`config.mk`:
```
export PLATFORM = ihp-sg13g2
export DESIGN_NAME = fp_mul_sched
export DESIGN_NICKNAME = d
export VERILOG_FILES = /design/src/rtl/fp_mul_pkg.sv /design/src/rtl/fp_mul_pipe.sv /design/src/rtl/fp_mul_sched.sv
export SDC_FILE = /design/constraint.sdc
export NUM_CORES = 2
export LEC_CHECK = 0
export BUFFER_PORTS_ARGS = -buffer_cell sg13g2_buf_1
export CAP_MARGIN = 20
export CELL_PAD_IN_SITES_DETAIL_PLACEMENT = 1
export CELL_PAD_IN_SITES_GLOBAL_PLACEMENT = 1
export CORE_MARGIN = 25
export CORE_UTILIZATION = 41
export DETAILED_ROUTE_END_ITERATION = 8
export GPL_ROUTABILITY_DRIVEN = 0
export PLACE_DENSITY_LB_ADDON = 0.1
export SLEW_MARGIN = 20
export SYNTH_ARGS = -nofsm -noshare
export SYNTH_HDL_FRONTEND = slang
export SYNTH_HIERARCHICAL = 1
export SYNTH_SLANG_ARGS = --single-unit
```
`constraint.sdc`:
```
create_clock -name clk -period 4.67 [get_ports clk]
set_clock_uncertainty 0.1 [all_clocks]
set_input_delay 0.467 -clock clk [delete_from_list [all_inputs] [get_ports clk]]
set_output_delay 0.467 -clock clk [all_outputs]
set_load 0.01 [all_outputs]
```
`src/rtl/fp_mul_pkg.sv`:
```
// fp_mul_pkg: FSM state, result-flag layout and default binary32 format constants
// shared by the FP multiply scheduler and its multiply pipeline.
package fp_mul_pkg;

    localparam int FP_EXP_DEF  = 8;
    localparam int FP_MAN_DEF  = 23;
    localparam int FP_BIAS_DEF = 2 ** (FP_EXP_DEF - 1) - 1;
    localparam int FLAGS_W     = 5;

    typedef enum logic [1:0] {
        IDLE = 2'd0,
        MUL  = 2'd1,
        RESP = 2'd2
    } state_e;

    // Field order gives the packed layout {inf, nan, zero, overflow, underflow}.
    typedef struct packed {
        logic inf;
        logic nan;
        logic zero;
        logic overflow;
        logic underflow;
    } flags_t;

    function automatic flags_t flags_clear();
        return '0;
    endfunction

endpackage

```
`src/rtl/fp_mul_pipe.sv`:
```
// fp_mul_pipe: truncating floating-point multiply with one-hot special-case flags,
// followed by LAT register stages; out_valid follows in_valid by exactly LAT cycles.
module fp_mul_pipe
    import fp_mul_pkg::*;
#(
    parameter int EXP  = FP_EXP_DEF,
    parameter int MAN  = FP_MAN_DEF,
    parameter int BITS = MAN + EXP + 1,
    parameter int BIAS = 2 ** (EXP - 1) - 1,
    parameter int LAT  = 2
) (
    input  logic            clk,
    input  logic            reset_n,
    input  logic            in_valid_i,
    input  logic [BITS-1:0] x_i,
    input  logic [BITS-1:0] y_i,
    output logic            out_valid_o,
    output logic [BITS-1:0] data_o,
    output flags_t          flags_o
);

    localparam int EW = EXP + 2;
    localparam int PW = 2 * (MAN + 1);
    localparam logic [EXP-1:0]       EXP_MAX = '1;
    localparam logic signed [EW-1:0] BIAS_S  = EW'(BIAS);

    logic                 x_sign, y_sign;
    logic [EXP-1:0]       x_exp, y_exp;
    logic [MAN-1:0]       x_man, y_man;
    logic [PW-1:0]        prod;
    logic                 norm;
    logic [MAN-1:0]       man_c;
    logic signed [EW-1:0] exp_c;
    logic [BITS-1:0]      data_c;
    flags_t               flags_c;

    assign {x_sign, x_exp, x_man} = x_i;
    assign {y_sign, y_exp, y_man} = y_i;

    // NOTE: every variable gets a default at the top of the block, so no path leaves one unassigned and no latch is inferred.
    always_comb begin
        flags_c = flags_clear();
        prod    = {{(MAN + 1){1'b0}}, 1'b1, x_man} * {{(MAN + 1){1'b0}}, 1'b1, y_man};
        norm    = prod[PW-1];
        man_c   = norm ? MAN'(prod >> (MAN + 1)) : MAN'(prod >> MAN);
        exp_c   = $signed({2'b00, x_exp}) + $signed({2'b00, y_exp}) - BIAS_S
                + $signed({{(EW - 1){1'b0}}, norm});
        data_c  = {x_sign ^ y_sign, exp_c[EXP-1:0], man_c};

        if (x_exp == '0 || y_exp == '0) begin
            flags_c.zero = 1'b1;
        end else if ((x_exp == EXP_MAX && x_man != '0) || (y_exp == EXP_MAX && y_man != '0)) begin
            flags_c.nan = 1'b1;
        end else if (x_exp == EXP_MAX || y_exp == EXP_MAX) begin
            flags_c.inf = 1'b1;
        end else if (exp_c[EW-1] || exp_c == '0) begin
            flags_c.underflow = 1'b1;
        end else if (exp_c >= $signed({2'b00, EXP_MAX})) begin
            flags_c.overflow = 1'b1;
        end

        if (flags_c.zero || flags_c.underflow) begin
            data_c = '0;
        end else if (flags_c.nan || flags_c.inf || flags_c.overflow) begin
            data_c = {1'b0, EXP_MAX, {MAN{1'b0}}};
        end
    end

    logic   [LAT-1:0]           vld_q;
    logic   [LAT-1:0][BITS-1:0] data_q;
    flags_t [LAT-1:0]           flags_q;

    // NOTE: state registers use non-blocking assignments so every stage samples the previous stage's old value.
    always_ff @(posedge clk or negedge reset_n) begin
        if (!reset_n) begin
            vld_q   <= '0;
            data_q  <= '0;
            flags_q <= '0;
        end else begin
            vld_q[0]   <= in_valid_i;
            data_q[0]  <= data_c;
            flags_q[0] <= flags_c;
            for (int i = 1; i < LAT; i++) begin
                vld_q[i]   <= vld_q[i-1];
                data_q[i]  <= data_q[i-1];
                flags_q[i] <= flags_q[i-1];
            end
        end
    end

    assign out_valid_o = vld_q[LAT-1];
    assign data_o      = data_q[LAT-1];
    assign flags_o     = flags_q[LAT-1];

endmodule

```
`src/rtl/fp_mul_sched.sv`:
```
// fp_mul_sched: round-robin arbiter feeding one shared FP multiply pipeline, one op in flight.
// Optional FPMUL_STICKY_EN adds sticky_clr / sticky_flags accumulating flags of delivered results.
module fp_mul_sched
    import fp_mul_pkg::*;
#(
    parameter int EXP  = FP_EXP_DEF,
    parameter int MAN  = FP_MAN_DEF,
    parameter int BITS = MAN + EXP + 1,
    parameter int BIAS = 2 ** (EXP - 1) - 1,
    parameter int NREQ = 4,
    parameter int LAT  = 2,
    localparam int IDW = (NREQ > 1) ? $clog2(NREQ) : 1
) (
    input  logic                      clk,
    input  logic                      reset_n,
    input  logic [NREQ-1:0]           req_valid,
    input  logic [NREQ-1:0][BITS-1:0] req_x,
    input  logic [NREQ-1:0][BITS-1:0] req_y,
    output logic [NREQ-1:0]           req_ready,
    output logic                      res_valid,
    input  logic                      res_ready,
    output logic [IDW-1:0]            res_id,
    output logic [BITS-1:0]           res_data,
    output logic [FLAGS_W-1:0]        res_flags,
    output logic                      busy
`ifdef FPMUL_STICKY_EN
    ,
    input  logic                      sticky_clr,
    output logic [FLAGS_W-1:0]        sticky_flags
`endif
);

    state_e          state_q, state_d;
    logic [IDW-1:0]  last_q, last_d;
    logic [IDW-1:0]  id_q, id_d;
    logic [BITS-1:0] x_q, x_d;
    logic [BITS-1:0] y_q, y_d;
    logic            issued_q, issued_d;
    logic [BITS-1:0] data_q, data_d;
    flags_t          flags_q, flags_d;

    logic            grant_found;
    logic [IDW-1:0]  grant_idx;
    logic [IDW-1:0]  cand;

    logic            mul_start;
    logic            pipe_valid;
    logic [BITS-1:0] pipe_data;
    flags_t          pipe_flags;

    // Round-robin search: first valid requester after last_q, wrapping at NREQ-1.
    always_comb begin
        grant_found = 1'b0;
        grant_idx   = '0;
        cand        = last_q;
        for (int i = 0; i < NREQ; i++) begin
            cand = (cand == IDW'(NREQ - 1)) ? '0 : cand + 1'b1;
            if (!grant_found && req_valid[cand]) begin
                grant_found = 1'b1;
                grant_idx   = cand;
            end
        end
    end

    always_comb begin
        state_d   = state_q;
        last_d    = last_q;
        id_d      = id_q;
        x_d       = x_q;
        y_d       = y_q;
        issued_d  = issued_q;
        data_d    = data_q;
        flags_d   = flags_q;
        req_ready = '0;
        mul_start = 1'b0;

        unique case (state_q)
            IDLE: begin
                if (grant_found) begin
                    req_ready[grant_idx] = 1'b1;
                    last_d   = grant_idx;
                    id_d     = grant_idx;
                    x_d      = req_x[grant_idx];
                    y_d      = req_y[grant_idx];
                    issued_d = 1'b0;
                    state_d  = MUL;
                end
            end
            MUL: begin
                // Issue exactly once; the result returns LAT cycles later.
                if (!issued_q) begin
                    mul_start = 1'b1;
                    issued_d  = 1'b1;
                end
                if (pipe_valid) begin
                    data_d  = pipe_data;
                    flags_d = pipe_flags;
                    state_d = RESP;
                end
            end
            RESP: begin
                if (res_ready) begin
                    state_d = IDLE;
                end
            end
            default: state_d = IDLE;
        endcase
    end

    always_ff @(posedge clk or negedge reset_n) begin
        if (!reset_n) begin
            state_q  <= IDLE;
            last_q   <= IDW'(NREQ - 1);
            id_q     <= '0;
            x_q      <= '0;
            y_q      <= '0;
            issued_q <= 1'b0;
            data_q   <= '0;
            flags_q  <= flags_clear();
        end else begin
            state_q  <= state_d;
            last_q   <= last_d;
            id_q     <= id_d;
            x_q      <= x_d;
            y_q      <= y_d;
            issued_q <= issued_d;
            data_q   <= data_d;
            flags_q  <= flags_d;
        end
    end

    fp_mul_pipe #(
        .EXP  (EXP),
        .MAN  (MAN),
        .BITS (BITS),
        .BIAS (BIAS),
        .LAT  (LAT)
    ) u_pipe (
        .clk         (clk),
        .reset_n     (reset_n),
        .in_valid_i  (mul_start),
        .x_i         (x_q),
        .y_i         (y_q),
        .out_valid_o (pipe_valid),
        .data_o      (pipe_data),
        .flags_o     (pipe_flags)
    );

    assign res_valid = (state_q == RESP);
    assign res_id    = id_q;
    assign res_data  = data_q;
    assign res_flags = flags_q;
    assign busy      = (state_q != IDLE);

`ifdef FPMUL_STICKY_EN
    logic [FLAGS_W-1:0] sticky_q, sticky_d;

    // A clear coinciding with a handshake still keeps the flags being delivered.
    always_comb begin
        sticky_d = sticky_clr ? '0 : sticky_q;
        if (state_q == RESP && res_ready) begin
            sticky_d = sticky_d | flags_q;
        end
    end

    always_ff @(posedge clk or negedge reset_n) begin
        if (!reset_n) begin
            sticky_q <= '0;
        end else begin
            sticky_q <= sticky_d;
        end
    end

    assign sticky_flags = sticky_q;
`endif

endmodule

```
---- Word level (Yosys, flattened, before mapping) ----
Index checks and enable logic that the tools add are counted.
Widths: inputs -> output; s select.
cells by class
  add/sub/neg operators ................... 7
  multipliers ............................. 1
  $lt $le $gt $ge ......................... 7
  equal/unequal tests ..................... 11
  multiplexer cells ....................... 50
  bitwise operators ....................... 1
  reduce and logical (&&, ||, !) cells .... 28
operators with widths
  kind                   count
  $bmux 32 s2            2
  $mux 32                4
  $mul 24x24->48         1
  $reduce_bool 23->1     2
  $mux 2                 15
  $mux 23                1
  $mux 1                 19
  $eq 8x8->1 const B     2
  $logic_not 8->1        2
  $lt 2x3->1 const B     5
  $add 10x2->10          1
  $eq 2x2->1 const B     5
  $ge 10x9->1 const B    1
  $logic_not 10->1       1
  $sub 10x8->10 const B  1
  $add 8x8->9            1
  $add 2x1->2 const B    4
  $bmux 1 s2             4
  $mux 4                 2
  $logic_or 1x1->1       7
  $logic_and 1x1->1      6
  $pmux 2 s3             1
  $reduce_and 2->1       3
  $ne 2x1->1 const B     2
  other kinds (10)       13
storage, ports and cells
  flip-flop bits (word level) ............. 184
  logic and storage cells ................. 130

---- Depth between registers and ports, before layout ----
  depth after elaboration ................. 20
  mapped depth ............................ 48
  gate-level depth less buffers ........... 34

---- Hierarchy ----
Netlist, hierarchy kept.
modules (own cells, without submodules)
  module        instances  cells an instance  area an instance (µm²)
  fp_mul_pipe   1          5,449              60,273.8
  fp_mul_sched  1          830                13,154.4

---- Worst setup path after synthesis ----
No wires, ideal clock.
  kind .................................... reg2reg
  start ................................... register y_q[7]
  end ..................................... register u_pipe/data_q[20] in the netlist's numbering
  arrival ................................. 4,897 ps
  required time ........................... 4,448 ps
  path slack .............................. -448 ps
  cell stages (with the launch flop) ...... 45
  buffers on the path ..................... 10
  clock period less this slack ............ 5,118 ps
  cells stage by stage .................... dfrbpq_1 -> buf_16 -> buf_8 -> a22oi_1 -> o21ai_1 -> xor2_1 -> xor2_1 -> or3_1 -> buf_2 -> and4_1 -> buf_2 -> nor4_2 -> mux2_1 -> xnor2_1 -> xnor2_1 -> a21oi_2 -> nand2b_1 -> o21ai_1 -> [... 9 more ...] -> a221oi_1 -> o21ai_1 -> buf_8 -> a21o_1 -> buf_4 -> inv_8 -> o21ai_1 -> a22oi_1 -> o21ai_1 -> o21ai_1 -> nand3_1 -> buf_4 -> a21o_1 -> a21oi_2 -> or4_1 -> buf_8 -> buf_16 -> a21oi_2
on the way
  cells in the longest elaborated chain, start to end .. 11
  elaborated cells between the ends (all ways) .. 23
  those cells by class .................... add/sub (1); mul (1); order compare (1); mux (12); reduce/logical (8)
RTL lines
  what                                             RTL line                              text
  from (decl)                                      fp_mul_sched.sv:37                    logic [BITS-1:0] y_q, y_d;
  from (signal assigned)                           fp_mul_sched.sv:125                   y_q <= y_d;
  $mul 24x24->48                                   fp_mul_pipe.sv:43                     prod = {{(MAN + 1){1'b0}}, 1'b1, x_man} * {{(MAN + 1){1'b0}}, 1'b1, y_man};
  $add 10x2->10                                    fp_mul_pipe.sv:47                     + $signed({{(EW - 1){1'b0}}, norm});
  $ge 10x9->1 or $logic_not 10->1 (tied branches)  fp_mul_pipe.sv:58, fp_mul_pipe.sv:56
  $mux 1 or $logic_or 1x1->1 (tied branches)       fp_mul_pipe.sv:58, fp_mul_pipe.sv:56
  $mux 1                                           fp_mul_pipe.sv:56                     end else if (exp_c[EW-1] || exp_c == '0) begin
  $mux 2                                           fp_mul_pipe.sv:54                     end else if (x_exp == EXP_MAX || y_exp == EXP_MAX) begin
  $mux 2                                           fp_mul_pipe.sv:52                     end else if ((x_exp == EXP_MAX && x_man != '0) || (y_exp == EXP_MAX && y_man != '0)) begin
  $mux 2                                           fp_mul_pipe.sv:50                     if (x_exp == '0 || y_exp == '0) begin
  $logic_or 1x1->1                                 fp_mul_pipe.sv:64                     end else if (flags_c.nan || flags_c.inf || flags_c.overflow) begin
  $mux 32                                          fp_mul_pipe.sv:64
  $mux 32 (*)                                      fp_mul_pipe.sv:62                     if (flags_c.zero || flags_c.underflow) begin
  net u_pipe.data_c[20]                            fp_mul_pipe.sv:34                     logic [BITS-1:0] data_c;
  to (signal, indexed assignment)                  fp_mul_pipe.sv:85                     data_q[i] <= data_q[i-1];
  to (decl)                                        fp_mul_pipe.sv:70                     logic [LAT-1:0][BITS-1:0] data_q;
Mark *: on every way through the listed nets, which the timed path passes. The rest lies on a longest branch.
A chain may end at the register's enable or synchronous reset.

==> impl_metrics.tcl <==
set metrics [dict create \
    status "finished with violations" \
    violations "fanout limit, setup timing" \
    grt_pass1_wl_um 364000 \
    grt.overflow.total 0 \
    cp.required_ps 4760 \
    synth_top_area_cell "xnor2_1" \
    ioPinCount 308 \
    synth_top_area_share_pct 14.1 \
    syn_area_per_cell_um2 11.7 \
    die_h_um 473 \
    ff_latch_area_um2 9040 \
    drive_gt1_share_pct 8.91 \
    nFillCells 14300 \
    dr.pass1.iters 5 \
    hold_path_class "flip-flop to flip-flop" \
    hold_slack_ps 87.2 \
    row_count 111 \
    n_antenna_cell 0 \
    multi_input_area_um2 54500 \
    rsz0062_at_grt "yes" \
    clockBufferDepth 3 \
    antenna_left 0 \
    cts_root_buffer "buf_16" \
    max_freq_mhz 163 \
    grt_max_degree 17 \
    via_count 51200 \
    path_class "flip-flop to flip-flop" \
    clkTransAtPathRegs_ps 20 \
    grt_pass1_vias 51000 \
    synth_ff_type "dfrbpq_1" \
    coreArea_um2 177000 \
    critPathBufInv 20 \
    crit_path_frequent_cell "o21ai_1" \
    syn_area_um2 73400 \
    yosysWarnings 4 \
    yosysSeqAreaShare_pct 12.3 \
    initial_utilization_pct 41.4 \
    setup_ws_ps -1480 \
    slew_headroom_pct 71.4 \
    clock-sinks 184 \
    final.setup.tns_ps -49080 \
    syn_inst 6279 \
    wl_per_cell_um 27.6 \
    cap_violations 0 \
    hold_violations 0 \
    cts_buffers 49 \
    cp_max_fo 8 \
    postCtsHoldBufs 0 \
    post-dp-hpwl_um 203000 \
    ys_top_cells_by_area "xnor2_1, dfrbpq_1, nand2_1" \
    critPathSlowestCell "dfrbpq_2" \
    dieArea_um2 224000 \
    h-tree-depth 5 \
    die_x_um 473 \
    yosysUniqueCellTypes 41 \
    finalMaxSlewViolations 0 \
    fin_nets 9054 \
    fanout_violations 1 \
    portBuffers 307 \
    viasPerCell 5.82 \
    clk_latency_ps 300 \
    drt_iter0_markers 3015 \
    synth_common_cells "nand2_1, xnor2_1, o21ai_1" \
    arrival_ps 6230 \
    ys_seq_elements 184 \
    syn2layout_area_growth_pct 28.0 \
    slowest_delay_ps 240 \
    synth_nets 6542 \
    drcViolationCount 0 \
    tapCellCount 0 \
    setup_viol 34 \
    synth.most_common_cell "nand2_1" \
    min_period_ps 6150 \
    wl_um 243000 \
    tritoncts "done" \
    critPathCaptureType "flip-flop" \
    min_period_over_period_pct 132 \
    start_kind "flip-flop" \
    tightest_slew_ps 717 \
    crit_family "compound AO/OA/AOI/OAI gates" \
    track_usage_pct 13.6 \
    grt_antenna_before_repair 1 \
]
## placed cells by master (no fill, tap or decap), drive strengths merged, types with 129 or more instances in the layout
cell type	netlist	final
nand4	136	136
nor2b	137	137
nor2	492	492
a21o	183	183
a21oi	409	409
mux2	145	145
nand3	182	182
nand2b	148	148
xor2	239	239
buf	699	3210
xnor2	715	715
inv	191	199
nand2	911	911
o21ai	636	636
dfrbpq	184	184
a22oi	159	159
or2	129	129
and2	185	185
## metal layers
layer | track usage [%] | part of all wire [%] | routed length (um)
Metal5 | 0 | 0.035 | 84
Metal4 | 0.423 | 4.3 | 10500
Metal3 | 20.8 | 42 | 103000
Metal2 | 34.5 | 53 | 129000
## per-stage QoR
step           setup slack (ps)  cells  area [um2]  utilization [%]
3_3_place_gp              -1280   8407       87900             49.6
2_1_floorplan              -347   6279       73500                -
6_report                  -1480   8798       94000             53.0
4_1_cts                   -1130   8703       92800             52.4
5_1_grt                   -1920   8798       94000             53.0
3_5_place_dp              -1610   8412       87900             49.6
## flip-flops by register name, indices dropped and copies added (netlist names)
signal,flops
issued_q,1
res_id,2
u_pipe/data_o,32
y_q,32
u_pipe/flags_q,5
res_data,32
u_pipe/vld_q,2
res_flags,5
u_pipe/flags_o,5
last_q,2
u_pipe/data_q,32
x_q,32
state_q,2
## area by class of cell
cell class	instances	area share, %
Clock buffer	50	2.37
Sequential cell	184	9.62
Clock inverter	8	0.0463
Timing Repair Buffer	3160	28.8
Multi-Input combinational cell	5205	58.0
Inverter	191	1.13
## logic make-up (layout without fill, tap and decap cells)
group	Yosys count	in the layout	share of synthesized area, %
flops	184	184	12.3
buf+inv	890	3409	14.1
simple gates	2600	2600	30.2
mux	145	145	3.59
xor+xnor	954	954	18.9
compound gates	1506	1506	21.0
## final timing paths
kind,startpoint,to,slack (ps),cells past startpoint
setup / recovery,x_q[4]$_DFFE_PN0P_,u_pipe/flags_q[1]$_DFF_PN0_,-1480,50
hold / removal,u_pipe/data_q[17]$_DFF_PN0_,u_pipe/data_o[17]$_DFF_PN0_,90,0
setup reg to reg,x_q[4]$_DFFE_PN0P_,u_pipe/flags_q[1]$_DFF_PN0_,-1480,50
hold reg to reg,u_pipe/data_q[17]$_DFF_PN0_,u_pipe/data_o[17]$_DFF_PN0_,90,0
max in group asynchronous,reset_n,x_q[15]$_DFFE_PN0P_,2920,5
min in group asynchronous,reset_n,x_q[24]$_DFFE_PN0P_,520,1
## what timing repair did
| item | in CTS | in global routing |
|---|---|---|
| endpoints found under the setup margin | 34 | 34 |
| pin swaps | 183 | 196 |
| gates resized for setup | 149 | 99 |
| setup buffers | 235 | 114 |
Power is left out: the tool's default activity adds up to more than one toggle a clock period on the data nets, which glitch-free logic cannot reach.
